### src/rtl/pulse_sweep_ctrl.sv
// rtl/pulse_sweep_ctrl.sv - shadow/live pulse parameter bank with shot-aligned commit and delay sweep sequencer (optional SWEEP_NUT_EN: nut_d sweep)
module pulse_sweep_ctrl #(
   parameter int AW = 4,
   parameter int DW = 32
) (
   input  logic          clk_pll,
   input  logic          reset,
   input  logic          wr_en,
   input  logic [AW-1:0] wr_addr,
   input  logic [DW-1:0] wr_data,
   input  logic          commit,
   input  logic          start,
   input  logic          abort,
   input  logic          sync_on,
   output logic [7:0]    per,
   output logic [7:0]    cp,
   output logic [7:0]    p_bl,
   output logic [15:0]   p1wid,
   output logic [15:0]   del,
   output logic [15:0]   p2wid,
   output logic [15:0]   p_bl_off,
   output logic [31:0]   nut_w,
   output logic [31:0]   nut_d,
   output logic          pu,
   output logic          bl,
   output logic          nut,
   output logic          busy,
   output logic          done,
   output logic          acq_valid,
   output logic [15:0]   step_idx,
   output logic          ovf
);

   typedef enum logic [1:0] {
      S_IDLE = 2'd0,
      S_ARM  = 2'd1,
      S_RUN  = 2'd2,
      S_DONE = 2'd3
   } state_t;

   // Shadow bank, written only by the UART decoder
   logic [7:0]  sh_per, sh_cp, sh_p_bl;
   logic [15:0] sh_p1wid, sh_del, sh_p2wid, sh_p_bl_off;
   logic [31:0] sh_nut_w, sh_nut_d;
   logic [2:0]  sh_flags;
   logic [15:0] sh_del_step, sh_n_avg, sh_n_steps;
`ifdef SWEEP_NUT_EN
   logic [31:0] sh_nut_step;
`endif

   // Sequencer state and per-sweep snapshots
   state_t      state;
   logic        sync_q;
   logic        commit_pend;
   logic        settling;
   logic [15:0] shot_cnt;
   logic [15:0] base_del;
   logic [15:0] run_step;
   logic [15:0] run_navg_m1;
   logic [15:0] run_nsteps;
`ifdef SWEEP_NUT_EN
   logic [31:0] base_nut;
   logic [31:0] run_nut_step;
   logic [32:0] nut_sum;
`endif

   logic        sync_rise;
   logic        copy_live;
   logic        finish_run;
   logic [16:0] del_sum;

   // Shot edge detect, shadow->live copy request, sweep termination and next-delay sum
   always_comb begin
      sync_rise  = sync_on & ~sync_q;
      copy_live  = sync_rise &&
                   (((state == S_IDLE) && commit_pend && !start) ||
                    ((state == S_ARM) && !abort));
      finish_run = abort ||
                   (sync_rise && !settling && (shot_cnt == run_navg_m1) &&
                    (step_idx == run_nsteps));
      del_sum    = {1'b0, del} + {1'b0, run_step};
`ifdef SWEEP_NUT_EN
      nut_sum    = {1'b0, nut_d} + {1'b0, run_nut_step};
`endif
   end

   // Shadow register writes; unmapped addresses are dropped
   always_ff @(posedge clk_pll) begin
      if (!reset) begin
         sh_per      <= 8'd1;
         sh_p1wid    <= 16'd30;
         sh_del      <= 16'd200;
         sh_p2wid    <= 16'd30;
         sh_nut_w    <= 32'd50;
         sh_nut_d    <= 32'd300;
         sh_cp       <= 8'd1;
         sh_p_bl     <= 8'd50;
         sh_p_bl_off <= 16'd100;
         sh_flags    <= 3'b011;
         sh_del_step <= 16'd0;
         sh_n_avg    <= 16'd1;
         sh_n_steps  <= 16'd0;
`ifdef SWEEP_NUT_EN
         sh_nut_step <= 32'd0;
`endif
      end else if (wr_en) begin
         case (wr_addr)
            AW'(0):  sh_per      <= wr_data[7:0];
            AW'(1):  sh_p1wid    <= wr_data[15:0];
            AW'(2):  sh_del      <= wr_data[15:0];
            AW'(3):  sh_p2wid    <= wr_data[15:0];
            AW'(4):  sh_nut_w    <= wr_data[31:0];
            AW'(5):  sh_nut_d    <= wr_data[31:0];
            AW'(6):  sh_cp       <= wr_data[7:0];
            AW'(7):  sh_p_bl     <= wr_data[7:0];
            AW'(8):  sh_p_bl_off <= wr_data[15:0];
            AW'(9):  sh_flags    <= wr_data[2:0];
            AW'(10): sh_del_step <= wr_data[15:0];
            AW'(11): sh_n_avg    <= wr_data[15:0];
            AW'(12): sh_n_steps  <= wr_data[15:0];
`ifdef SWEEP_NUT_EN
            AW'(13): sh_nut_step <= wr_data[31:0];
`endif
            default: ;
         endcase
      end
   end

   // Sequencer FSM owning the live parameters and all status outputs
   always_ff @(posedge clk_pll) begin
      if (!reset) begin
         state       <= S_IDLE;
         sync_q      <= 1'b0;
         commit_pend <= 1'b0;
         settling    <= 1'b0;
         shot_cnt    <= 16'd0;
         base_del    <= 16'd200;
         run_step    <= 16'd0;
         run_navg_m1 <= 16'd0;
         run_nsteps  <= 16'd0;
`ifdef SWEEP_NUT_EN
         base_nut     <= 32'd300;
         run_nut_step <= 32'd0;
`endif
         per       <= 8'd1;
         p1wid     <= 16'd30;
         del       <= 16'd200;
         p2wid     <= 16'd30;
         nut_w     <= 32'd50;
         nut_d     <= 32'd300;
         cp        <= 8'd1;
         p_bl      <= 8'd50;
         p_bl_off  <= 16'd100;
         pu        <= 1'b1;
         bl        <= 1'b1;
         nut       <= 1'b0;
         busy      <= 1'b0;
         done      <= 1'b0;
         acq_valid <= 1'b0;
         step_idx  <= 16'd0;
         ovf       <= 1'b0;
      end else begin
         sync_q <= sync_on;
         done   <= 1'b0;

         // Shot-aligned copy; later assignments in the case below take priority
         if (copy_live) begin
            per      <= sh_per;
            p1wid    <= sh_p1wid;
            del      <= sh_del;
            p2wid    <= sh_p2wid;
            nut_w    <= sh_nut_w;
            nut_d    <= sh_nut_d;
            cp       <= sh_cp;
            p_bl     <= sh_p_bl;
            p_bl_off <= sh_p_bl_off;
            pu       <= sh_flags[0];
            bl       <= sh_flags[1];
            nut      <= sh_flags[2];
         end

         case (state)
            S_IDLE: begin
               if (start) begin
                  // Start always copies the shadow bank, so a pending commit is redundant
                  state       <= S_ARM;
                  busy        <= 1'b1;
                  ovf         <= 1'b0;
                  step_idx    <= 16'd0;
                  shot_cnt    <= 16'd0;
                  settling    <= 1'b1;
                  acq_valid   <= 1'b0;
                  commit_pend <= 1'b0;
                  base_del    <= sh_del;
                  run_step    <= sh_del_step;
                  run_navg_m1 <= (sh_n_avg == 16'd0) ? 16'd0 : sh_n_avg - 16'd1;
                  run_nsteps  <= sh_n_steps;
`ifdef SWEEP_NUT_EN
                  base_nut     <= sh_nut_d;
                  run_nut_step <= sh_nut_step;
`endif
               end else if (commit) begin
                  commit_pend <= 1'b1;
               end else if (sync_rise) begin
                  commit_pend <= 1'b0;
               end
            end

            S_ARM: begin
               if (commit) commit_pend <= 1'b1;
               if (abort) begin
                  // Live bank not yet touched by this sweep, nothing to restore
                  state     <= S_DONE;
                  done      <= 1'b1;
                  busy      <= 1'b0;
                  acq_valid <= 1'b0;
               end else if (sync_rise) begin
                  // The shot that starts now runs on fresh params and is a settle shot
                  state    <= S_RUN;
                  settling <= 1'b1;
               end
            end

            S_RUN: begin
               if (commit) commit_pend <= 1'b1;
               if (finish_run) begin
                  state     <= S_DONE;
                  done      <= 1'b1;
                  busy      <= 1'b0;
                  acq_valid <= 1'b0;
                  del       <= base_del;
`ifdef SWEEP_NUT_EN
                  nut_d     <= base_nut;
`endif
               end else if (sync_rise) begin
                  if (settling) begin
                     settling  <= 1'b0;
                     acq_valid <= 1'b1;
                     shot_cnt  <= 16'd0;
                  end else if (shot_cnt == run_navg_m1) begin
                     step_idx  <= step_idx + 16'd1;
                     shot_cnt  <= 16'd0;
                     settling  <= 1'b1;
                     acq_valid <= 1'b0;
                     if (del_sum[16]) begin
                        del <= 16'hFFFF;
                        ovf <= 1'b1;
                     end else begin
                        del <= del_sum[15:0];
                     end
`ifdef SWEEP_NUT_EN
                     if (nut_sum[32]) begin
                        nut_d <= 32'hFFFF_FFFF;
                        ovf   <= 1'b1;
                     end else begin
                        nut_d <= nut_sum[31:0];
                     end
`endif
                  end else begin
                     shot_cnt <= shot_cnt + 16'd1;
                  end
               end
            end

            S_DONE: begin
               if (commit) commit_pend <= 1'b1;
               state <= S_IDLE;
            end

            default: state <= S_IDLE;
         endcase
      end
   end

endmodule

### config.mk
export PLATFORM = asap7
export DESIGN_NAME = pulse_sweep_ctrl
export DESIGN_NICKNAME = d
export VERILOG_FILES = /design/src/rtl/pulse_sweep_ctrl.sv
export SDC_FILE = /design/constraint.sdc
export NUM_CORES = 1
export LEC_CHECK = 0
export BUFFER_PORTS_ARGS = -buffer_cell BUFx2_ASAP7_75t_R
export CORE_ASPECT_RATIO = 0.8
export CORE_MARGIN = 1
export CORE_UTILIZATION = 55
export CORNER = TC
export DETAILED_ROUTE_END_ITERATION = 10
export GPL_TIMING_DRIVEN = 1
export PLACE_DENSITY = 0.8
export SLEW_MARGIN = 20
export SYNTH_ARGS = -nofsm -noshare
export SYNTH_HDL_FRONTEND = slang
export SYNTH_SLANG_ARGS = --single-unit
### constraint.sdc
# times in ps, capacitances in fF
create_clock -name clk_pll -period 420 [get_ports clk_pll]
set_clock_uncertainty 15 [all_clocks]
set_input_delay 84 -clock clk_pll [delete_from_list [all_inputs] [get_ports clk_pll]]
set_output_delay 84 -clock clk_pll [all_outputs]
set_load 3 [all_outputs]
* Word level (Yosys, flattened, before mapping)
Cells that the tools add are included.
Storage, ports and cells: register bits after elaboration 463, logic and storage cells 172
Operators by class: $add $sub $neg 4, equality and inequality tests 32, muxes and demuxes 55, bitwise logic cells 2, reductions and logical operators 40
Operator list (count):
- $mux 16 | 17
- $pmux 16 s2 | 2
- $add 16x1->16 const B | 2
- $eq 16x16->1 | 2
- $reduce_and 2->1 | 15
- $mux 1 | 25
- $eq 4x4->1 const B | 5
- $ne 2x2->1 const B | 10
- $add 16x16->17 | 1
- $eq 4x3->1 const B | 4
- $logic_not 16->1 | 1
- $sub 16x1->16 const B | 1
- $reduce_and 6->1 | 2
- $pmux 1 s3 | 3
- $eq 4x2->1 const B | 2
- $mux 2 | 4
- $ne 4x4->1 const B | 2
- $pmux 2 s4 | 1
- $reduce_and 4->1 | 2
- $logic_and 1x1->1 | 7
- $reduce_and 7->1 | 1
- $ne 3x3->1 const B | 2
- $pmux 1 s2 | 3
- $reduce_and 5->1 | 1
- other kinds (14) | 18

* Logic depth before layout (Yosys ltp)
Gate-level depths: netlist of the first run.
depth in word-level cells 11, depth in mapped cells 10, mapped depth without buffers 9

* Worst setup path after synthesis of the first run
Ideal clock, no wire load.
kind register to register, start register del[0], end register del[8], library setup time 18.6 ps, arrival 361.3 ps, path slack 25.0 ps, stages on the path, launching flop included 11, path buffers 1, clock period less this slack 395.0 ps, path through DFFHQNx1 OR2x2 FAx1 INVx1 AO221x1 AO211x2 AO211x2 AOI21x1 BUFx2 OA31x2 OA21x2
Between the ends: word-level cells in the longest chain between the ends 7
Ends and longest elaborated chain:
- start: declaration | RTL line 19 | output logic [15:0] del,
- start signal: assignment | RTL line 170 | del <= sh_del;
- start signal: assignment | RTL line 231 | del <= base_del;
- start signal: assignment | RTL line 249 | del <= del_sum[15:0];
- $add 16x16->17 | RTL line 81 | del_sum = {1'b0, del} + {1'b0, run_step};
- $mux 16 | RTL line 245 | if (del_sum[16]) begin
- $mux 16 | RTL line 240 | end else if (shot_cnt == run_navg_m1) begin
- $mux 16 | RTL line 236 | if (settling) begin
- $mux 16 | RTL line 235 | end else if (sync_rise) begin
- $mux 16 | RTL line 226 | if (finish_run) begin
- $mux 16 | RTL line 182 | case (state)
No other way between the ends. A chain may end at the register's enable or synchronous reset.

* Final worst setup path of the first run
start register shot_cnt[4], end register del[8]
Between the ends: word-level cells in the longest chain between the ends 6, elaborated cells on any way between the ends 9, classes of those cells eq/ne (1); mux (5); reduce/logical (3)
Ends and longest elaborated chain:
- start: declaration | RTL line 56 | logic [15:0] shot_cnt;
- start signal: assignment | RTL line 260 | shot_cnt <= shot_cnt + 16'd1;
- $eq 16x16->1 * | RTL line 79, 240
- $mux 16 / $logic_and 1x1->1 (equally long branches) | RTL line 240, 79
- $mux 16 / $logic_and 1x1->1 (equally long branches) | RTL line 236, 79
- $mux 16 / $logic_or 1x1->1 (equally long branches) | RTL line 235, 78
- $mux 16 * | RTL line 226
- $mux 16 * | RTL line 182
Every way passes the cells marked *; elsewhere a longest branch is shown, timed or not.

==> qor.txt, run 1 <==
CTS clk-pin slew, worst paths: 18 ps
Count leader, synth: DFFHQNx1
H-tree depth: 1
Max Slew Vio Count: 0
Root buf cell: BUFx8
Cell Chain, Critical Path: XOR2x2 -> OR4x1 -> OR3x1 -> OR4x1 -> BUFx3 -> OA211x2 -> OA31x2 -> OA21x2
Post-route ant nets: 0
Reg area: 135 sq um
Cell area after layout: 331 sq um
Register area share after synthesis: 0.445
Pre-CTS WS: 10.1 ps
Placed cell count: 2578
Initial core utilization: 0.557
Post-DP Area: 319 sq um
Max-cap violations: 0
Count of mapped cells out of synthesis: 2279
Slowest cell delay on critical path: 68 ps
Core area: 544 sq um
DR iter-0 viols: 807
Worst Path Required: 490 ps
Distinct cells, synth: 40
Top post-synthesis cells by area: DFFHQNx1 (45%), OA211x2 (13%), NAND2x1 (12%)
FMAX: 2450 MHz
Number of remaining DRC errors: 0
Clock Path Buffers: 3
Fin crit share: 0.971
Critical Path Stages: 8
GRT Resource Usage Total: 0.116
Internal power: 2.10 mW
Area of the multi-input gates: 143 sq um
Sw Ratio: 0.267
Hold depth: 2
Tightest Pin Transition: 213 ps
I/O Pins: 218
Setup TNS Final: 0 ps
Proportion of layout cells with a drive suffix above 1: 0.373
Via count: 20944
Most common cell on crit path: OR4x1
Crit path buf inv count: 1
Yosys warns: 1
Leak: 327 nW
Num CTS Buffers: 24
Chip width: 28.3 microns
Initial DRT Pass Iterations: 6
Post-synth net total: 2323
WL/cell: 2.48 microns
Mapped Area: 303 sq um
Post-synthesis average cell area: 0.133 sq um
Layout fillers: 2636
Worst slew margin: 0.334
Area growth syn-to-layout: 9.21%
Die ar.: 650 sq um
#FFs+latches synth: 463
Crit Path Category: reg -> reg
Outcome: finished, final reports clean
Skew-Pair Late Insertion Delay: 100 ps
Core Rows: 77
Final Util: 0.608
Final Power: 2.87 mW
RSZ-0062 raised after global routing: false
Startpoint types: flip-flop
Fin. Hold Viols: 0
GR Overflow Total: 0
Setup Buffers After CTS: 0
Global placement routability congestion: 0.592
Vias in the first global route: 18890
Commonest cells in the netlist: DFFHQNx1 (463), NAND2x1 (429), OA211x2 (348)
Port bufs: 217
Comb pwr share: 0.157
Critical path peak fanout: 13
Worst reg2reg path depth: 8
Clock share of power: 0.343
FFs w/ async S/R, synth: 0
Nets@finish: 2467
Die height: 23 microns
CP max stage cell: DFFHQNx1
Largest net degree at the start of global routing: 119
CTS sink count: 463
Setup crit end kind: flip-flop
DP HPWL: 4410 microns
Cell taking the most area after synthesis: DFFHQNx1
Post-synth top area share: 0.445
Worst hold path type: in -> reg
Global-route wire length before repair: 9940 microns
Final setup margin: 12.3 ps
DRT Wirelength: 6540 microns
Sequential share of power: 0.500
Non-Filler Instances: 2634
DR vias/cell: 7.95
Power Dens Cells: 8670 nW/um^2
Setup violations, final: 0
Cell family with most CP delay: simple AND/OR/NAND/NOR gates
Hold WS: 4.97 ps
Sw Pwr: 0.765 mW
Synth Flop Type: DFFHQNx1
WP data arrival: 478 ps
CTS tree: built
Final min period: 408 ps
Peak supply drop: 3.93 mV
N_diodes: 0
[metal layers]
layer	GRT usage	vias up	wire length (microns)
M1	-	7978	-
M4	0.0314	207	778
M6	0	0	0
M2	0.282	11368	2440
M3	0.231	1391	3110
M5	0.0223	0	200
M7	0	-	0
[placed cells by master, fill, tap and decap left out, types with 6 or more instances in the layout]
master    count
DFFHQNx1    462
NAND2x1     429
OA211x2     348
INVx1       269
BUFx2       231
AO21x1      102
AND3x1       74
OR2x2        62
BUFx3        44
XOR2x2       37
OR3x1        35
OA21x2       35
XNOR2x2      31
AND2x2       30
AO32x1       29
AOI21x1      28
BUFx16f      22
OR4x1        20
BUFx6f       15
AND4x1       14
MAJx2        13
NOR2x1       11
OAI21x1      11
OAI22x1      10
AO211x2       6
AO22x1        6
AND5x1        6
[what timing repair did]
item                                    CTS  global route
resized for setup                         0             2
hold endpoints to repair                  2            16
endpoints found under the setup margin    0            29
hold buffers                              2            10
[kinds of logic (layout without fill, tap and decap cells)]
| family | Yosys count | in the layout | synth area share |
|---|---|---|---|
| buffers and inverters | 443 | 605 | 0.0823 |
| adder cells (fa/ha/maj) | 14 | 14 | 0.00630 |
| XOR/XNOR | 69 | 69 | 0.0365 |
| AO/OA/AOI/OAI | 594 | 594 | 0.223 |
| AND/OR/NAND/NOR | 696 | 696 | 0.206 |
| flip-flops | 463 | 463 | 0.445 |
[path summary, 6_finish.rpt]
path         slack, ps        start            to
max                 12  shot_cnt[4]        del[8]
min                  5  wr_data[20]  sh_nut_w[20]
max reg2reg         12  shot_cnt[4]        del[8]
min reg2reg         44  base_del[3]        del[3]
[sequential cells by signal (all words and copies together), names as in the netlist, 32 cells and up]
register,cells
nut_w,32
nut_d,32
sh_nut_w,32
sh_nut_d,32
[cell type report]
| cell class | instances | area share |
|---|---|---|
| inverter | 270 | 0.0357 |
| clock buffer | 35 | 0.0299 |
| timing repair buffer | 291 | 0.0715 |
| tap | 193 | 0.0170 |
| multi-input combinational | 1373 | 0.433 |
| clock inverter | 9 | 0.00550 |
| sequential | 463 | 0.408 |
[power by group through the flow]
stage / clock network (mW) / registers (mW) / logic (mW)
final: 0.984 / 1.44 / 0.450
after global routing: 1.02 / 1.44 / 0.470
after CTS: 0.985 / 1.44 / 0.445
after detailed placement: 0 / 1.48 / 0.443
after global placement: 0 / 1.48 / 0.438
after floorplan: 0 / 1.47 / 0.367
No activity file was read; power rests on OpenSTA's default activity.
==> run 2: changes to the inputs <==
==> constraint.sdc (replaced) <==
# times in ps, capacitances in fF
create_clock -name clk_pll -period 420 [get_ports clk_pll]
set_clock_uncertainty 15 [all_clocks]
set_input_delay 42 -clock clk_pll [delete_from_list [all_inputs] [get_ports clk_pll]]
set_output_delay 42 -clock clk_pll [all_outputs]
set_load 3 [all_outputs]
==> qor.txt, run 2 (synthesis gave the netlist of run 1 again) <==
Outcome: finished, final reports clean (unchanged)
Max Slew Vio Count: 0 (unchanged)
N_diodes: 0 (unchanged)
Worst hold path type: in -> reg (unchanged)
CTS sink count: 463 (unchanged)
Vias in the first global route: 19438 (was 18890)
RSZ-0062 raised after global routing: false (unchanged)
Core area: 544 sq um (unchanged)
Global placement routability congestion: 0.600 (was 0.592)
FMAX: 2440 MHz (was 2450 MHz)
Non-Filler Instances: 2718 (was 2634)
CTS clk-pin slew, worst paths: 21 ps (was 18 ps)
GR Overflow Total: 0 (unchanged)
CTS tree: built (unchanged)
Chip width: 28.3 microns (unchanged)
Most common cell after layout, fill and taps aside: DFFHQNx1 (unchanged)
Most frequent cells in the layout: DFFHQNx1 (463), NAND2x1 (429), OA211x2 (348) (was DFFHQNx1 (462), NAND2x1 (429), OA211x2 (348))
Number of remaining DRC errors: 0 (unchanged)
Global-route wire length before repair: 10200 microns (was 9940 microns)
Hold depth: 2 (unchanged)
Post-route ant nets: 0 (unchanged)
I/O Pins: 218 (unchanged)
WP data arrival: 480 ps (was 478 ps)
Final min period: 410 ps (was 408 ps)
DP HPWL: 4430 microns (was 4410 microns)
Num CTS Buffers: 24 (unchanged)
Root buf cell: BUFx8 (unchanged)
H-tree depth: 1 (unchanged)
GRT Resource Usage Total: 0.119 (was 0.116)
Post-DP Area: 318 sq um (was 319 sq um)
Clock Path Buffers: 3 (unchanged)
Initial core utilization: 0.557 (unchanged)
Fin crit share: 0.976 (was 0.971)
Worst reg2reg path depth: 7 (was 8)
Skew-Pair Late Insertion Delay: 99 ps (was 100 ps)
Die ar.: 650 sq um (unchanged)
Placed cell count: 2580 (was 2578)
Worst Path Required: 490 ps (about the same)
Die height: 23 microns (unchanged)
Fin. Hold Viols: 0 (unchanged)
Setup crit end kind: flip-flop (unchanged)
Leak: 332 nW (was 327 nW)
M2 GRT Util: 0.295 (was 0.282)
Crit Path Category: reg -> reg (unchanged)
DRT Wirelength: 6640 microns (was 6540 microns)
GR Layer Usage M3: 0.236 (was 0.231)
Worst slew margin: 0.376 (was 0.334)
CP max stage cell: OR4x1 (was DFFHQNx1)
Most common cell on crit path: OR4x1 (unchanged)
Setup violations, final: 0 (unchanged)
Tightest Pin Transition: 200 ps (was 213 ps)
Final Power: 2.86 mW (was 2.87 mW)
Cell Chain, Critical Path: XOR2x2 -> OR4x1 -> OR3x1 -> OR4x1 -> AO21x2 -> NAND2x1 -> AND4x2 (was XOR2x2 -> OR4x1 -> OR3x1 -> OR4x1 -> BUFx3 -> OA211x2 -> OA31x2 -> OA21x2)
Proportion of layout cells with a drive suffix above 1: 0.393 (was 0.373)
Cell area after layout: 336 sq um (was 331 sq um)
Initial DRT Pass Iterations: 4 (was 6)
DR iter-0 viols: 735 (was 807)
Port bufs: 217 (unchanged)
Core Rows: 77 (unchanged)
Startpoint types: flip-flop (unchanged)
M4 Use GR: 0.0253 (was 0.0314)
Slowest cell delay on critical path: 65 ps (was 68 ps)
Setup TNS Final: 0 ps (unchanged)
Area growth syn-to-layout: 10.8% (was 9.21%)
Via count: 21444 (was 20944)
Critical path peak fanout: 20 (was 13)
Max-cap violations: 0 (unchanged)
Power Dens Cells: 8520 nW/um^2 (was 8670 nW/um^2)
Top Usage Layer GRT: M2 (unchanged)
Largest net degree at the start of global routing: 101 (was 119)
WL/cell: 2.44 microns (was 2.48 microns)
Final Util: 0.617 (was 0.608)
Nets@finish: 2552 (was 2467)
Peak supply drop: 4.43 mV (was 3.93 mV)
DR vias/cell: 7.89 (was 7.95)
[run 2: layout make-up]
| type | instances | area, sq um |
|---|---|---|
| Clock buffer | 38 | 10.1 |
| Clock inverter | 5 | 0.612 |
| Fill cell | 2694 | 209 |
| Inverter | 270 | 11.8 |
| Multi-Input combinational cell | 1373 | 143 |
| Sequential cell | 463 | 135 |
| Tap cell | 193 | 5.63 |
| Timing Repair Buffer | 376 | 29.5 |
[run 2: repair_timing]
item | in CTS | in global routing
setup buffers | 0 | 2
gates resized for setup | 1 | 0
pin swaps | 0 | 1
hold buffers | 93 | 0
setup endpoints to repair | 2 | 5
endpoints found under the hold margin | 188 | 0
[run 2: stage by stage]
stage	worst slack, ps	hold slack (ps)
finish	9.93	0.114
global route	1.93	0.987
CTS	7.90	0.434
detailed placement	4.05	46.9
global placement	8.91	45.4
floorplan	25.0	34.0
[run 2: layer usage]
layer,vias to the layer above,wire (microns)
M5,0,194
M4,209,700
M6,0,0
M2,11715,2560
M3,1373,3190
M1,8147,-
M7,-,0
[run 2: path summary, 6_finish.rpt]
path                             startpoint        endpoint  slack, ps
worst min-delay path             wr_data[7]  sh_del_step[7]        0.1
worst min register to register  shot_cnt[5]     shot_cnt[5]         49
worst max-delay path            shot_cnt[2]    step_idx[12]         10
worst max register to register  shot_cnt[2]    step_idx[12]         10
[run 2: critical path, delay by kind of cell, from the launching register on]
family | cells | cell delay [ps]
XOR/XNOR | 1 | 32
AO/OA/AOI/OAI | 1 | 65
flip-flops | 1 | 64
AND/OR/NAND/NOR | 5 | 215
[run 2: report_power, final]
part / internal [mW] / switching [mW] / total, mW
sequential: 1.39 / 0.0438 / 1.44
combinational: 0.208 / 0.256 / 0.464
clock: 0.510 / 0.450 / 0.961
==> run 3: changes to the inputs <==
--- a/config.mk
+++ b/config.mk
@@ -5,6 +5,7 @@
 export SDC_FILE = /design/constraint.sdc
 export NUM_CORES = 1
 export LEC_CHECK = 0
+export ABC_AREA = 1
 export BUFFER_PORTS_ARGS = -buffer_cell BUFx2_ASAP7_75t_R
 export CORE_ASPECT_RATIO = 0.8
 export CORE_MARGIN = 1
==> qor.txt, run 3 <==
Comb pwr share: 0.172 (was 0.162)
Root buf cell: BUFx8 (unchanged)
Most common cell after layout, fill and taps aside: OA21x2 (was DFFHQNx1)
DR iter-0 viols: 545 (was 735)
Commonest cells in the netlist: OA21x2 (479), DFFHQNx1 (463), INVx1 (454) (was DFFHQNx1 (463), NAND2x1 (429), OA211x2 (348))
Final Power: 2.95 mW (was 2.86 mW)
Startpoint types: flip-flop (unchanged)
Power Dens Cells: 8590 nW/um^2 (was 8520 nW/um^2)
I/O Pins: 218 (unchanged)
Core Rows: 78 (was 77)
Global placement routability congestion: 0.594 (was 0.600)
Die ar.: 660 sq um (was 650 sq um)
Combinational family with the most area after synthesis: compound AO/OA/AOI/OAI gates (unchanged)
Clock Path Buffers: 3 (unchanged)
Synth Flop Type: DFFHQNx1 (unchanged)
Chip width: 28.5 microns (was 28.3 microns)
CTS clk-pin slew, worst paths: 19 ps (was 21 ps)
Vias in the first global route: 19454 (was 19438)
Critical path peak fanout: 87 (was 20)
Proportion of layout cells with a drive suffix above 1: 0.403 (was 0.393)
Die height: 23.2 microns (was 23 microns)
Non-Filler Instances: 2861 (was 2718)
Reg2reg start: state[0] (was shot_cnt[2])
GRT Resource Usage Total: 0.123 (was 0.119)
WP data arrival: 471 ps (was 480 ps)
#FFs+latches synth: 463 (unchanged)
Simple-gate portion of the synthesized area: 0.114 (was 0.206)
Final Util: 0.617 (about the same)
Post-synth top area share: 0.438 (was 0.445)
CTS sink count: 463 (unchanged)
Worst hold path type: in -> reg (unchanged)
Sw Ratio: 0.271 (was 0.262)
DR vias/cell: 7.53 (was 7.89)
Cell taking the most area after synthesis: DFFHQNx1 (unchanged)
Crit Path Category: reg -> reg (unchanged)
Distinct cells, synth: 35 (was 40)
Number of remaining DRC errors: 0 (unchanged)
Mapped Area: 308 sq um (was 303 sq um)
Fin crit share: 0.962 (was 0.976)
Compound-Gate Fraction of Synth Area: 0.297 (was 0.223)
Sequential share of power: 0.483 (was 0.502)
Adder-cell share of the synthesized area: 0.00151 (was 0.00630)
Setup crit end kind: flip-flop (unchanged)
Post-synth net total: 2447 (was 2323)
Hold_sp: wr_data[0] (was wr_data[7])
Max Slew Vio Count: 0 (unchanged)
Leak: 341 nW (was 332 nW)
N_diodes: 0 (unchanged)
Peak supply drop: 4.74 mV (was 4.43 mV)
GR Overflow Total: 0 (unchanged)
Fin. Hold Viols: 0 (unchanged)
FMAX: 2480 MHz (was 2440 MHz)
Initial DRT Pass Iterations: 4 (unchanged)
Via count: 21533 (was 21444)
Tightest Pin Transition: 249 ps (was 200 ps)
Yosys warns: 1 (unchanged)
CP startpoint: state[0] (was shot_cnt[2])
Outcome: finished, final reports clean (unchanged)
CTS tree: built (unchanged)
Nets@finish: 2692 (was 2552)
Post-synthesis average cell area: 0.128 sq um (was 0.133 sq um)
Post-route ant nets: 0 (unchanged)
Initial core utilization: 0.555 (was 0.557)
DRT Wirelength: 6880 microns (was 6640 microns)
Setup TNS Final: 0 ps (unchanged)
Most frequent cells in the layout: OA21x2 (479), DFFHQNx1 (463), INVx1 (451) (was DFFHQNx1 (463), NAND2x1 (429), OA211x2 (348))
H-tree depth: 1 (unchanged)
Setup violations, final: 0 (unchanged)
Global-route wire length before repair: 10500 microns (was 10200 microns)
Hold WS: 1.97 ps (was 0.114 ps)
Num CTS Buffers: 25 (was 24)
Worst slew margin: 0.221 (was 0.376)
XOR/XNOR Fraction of Synth Area: 0.0479 (was 0.0365)
Count leader, synth: OA21x2 (was DFFHQNx1)
Sw Pwr: 0.800 mW (was 0.750 mW)
Port bufs: 217 (unchanged)
WL/cell: 2.41 microns (was 2.44 microns)
Final min period: 404 ps (was 410 ps)
Core area: 556 sq um (was 544 sq um)
Placed cell count: 2708 (was 2580)
Clock share of power: 0.345 (was 0.336)
Skew-Pair Late Insertion Delay: 97 ps (was 99 ps)
Largest net degree at the start of global routing: 107 (was 101)
Internal power: 2.15 mW (was 2.11 mW)
Register area share after synthesis: 0.438 (was 0.445)
Max-cap violations: 0 (unchanged)
RSZ-0062 raised after global routing: false (unchanged)
DP HPWL: 4600 microns (was 4430 microns)
Top post-synthesis cells by area: DFFHQNx1 (44%), OA21x2 (16%), INVx1 (6.4%) (was DFFHQNx1 (45%), OA211x2 (13%), NAND2x1 (12%))
Worst Path Required: 487 ps (was 490 ps)
Area growth syn-to-layout: 11.2% (was 10.8%)
FFs w/ async S/R, synth: 0 (unchanged)
Count of mapped cells out of synthesis: 2403 (was 2279)
[run 3: cell count changes after synthesis, moves of 19 or more]
cell / change
OA21x2: +444
NAND2x1: -306
OA211x2: -288
INVx1: +184
NOR2x1: +113
OR2x2: -62
OAI21x1: +57
BUFx2: -36
AND3x1: -34
AO21x1: +34
AO32x1: -29
AOI21x1: +27
OR4x1: -19
[run 3: cells by family (layout without fill, tap and decap cells)]
group	after synthesis	in the layout
AO/OA/AOI/OAI	866	866
XOR/XNOR	91	91
adder cells (fa/ha/maj)	3	3
buffers and inverters	601	863
flip-flops	463	463
AND/OR/NAND/NOR	379	379
[run 3: area by class of cell]
cell class / instances / area (sq um)
fill: 2642 / 213
multi-input combinational: 1339 / 142
sequential: 463 / 135
timing repair buffer: 364 / 28.0
inverter: 455 / 20.0
clock buffer: 38 / 10.6
tap: 196 / 5.72
clock inverter: 6 / 1.30
[run 3: path summary, 6_finish.rpt]
kind | depth (start not counted) | slack (ps) | to
worst max-delay path | 7 | 16 | per[5]
worst min-delay path | 4 | 2 | sh_n_avg[0]
worst max register to register | 7 | 16 | per[5]
worst min register to register | 1 | 30 | run_step[11]
[run 3: metal layers]
layer	vias to the layer above	routed length [microns]	track usage
M7	-	0	0
M6	0	0	0
M1	8176	-	-
M3	1368	3200	0.243
M5	0	210	0.0212
M2	11772	2590	0.306
M4	217	878	0.0298
[run 3: what timing repair did]
action,4_1_cts,5_1_grt
resized for setup,0,2
hold buffers,109,0
setup endpoints to repair,0,36
endpoints found under the hold margin,159,0
setup buffers,0,0
[run 3: critical path, cell delays in order (launching register included)]
cell	delay (ps)
DFFHQNx1	73
INVx1	28
NAND2x1	32
OAI22x1	22
NAND2x2	38
BUFx10	45
OA21x2	50
OA21x2	22
[run 3: power groups by stage]
stage | sequential [mW] | clock (mW) | combinational, mW
6_report | 1.42 | 1.01 | 0.507
5_1_grt | 1.42 | 1.05 | 0.528
4_1_cts | 1.43 | 1.01 | 0.504
3_5_place_dp | 1.47 | 0 | 0.483
3_3_place_gp | 1.47 | 0 | 0.480
2_1_floorplan | 1.47 | 0 | 0.387
[run 3: stage by stage]
step / cell area, sq um / worst slack (ps)
final: 343 / 16.1
after global routing: 343 / 9.27
after CTS: 343 / 14.5
after detailed placement: 323 / 18.3
after global placement: 323 / 25.8
after floorplan: 308 / 54.3
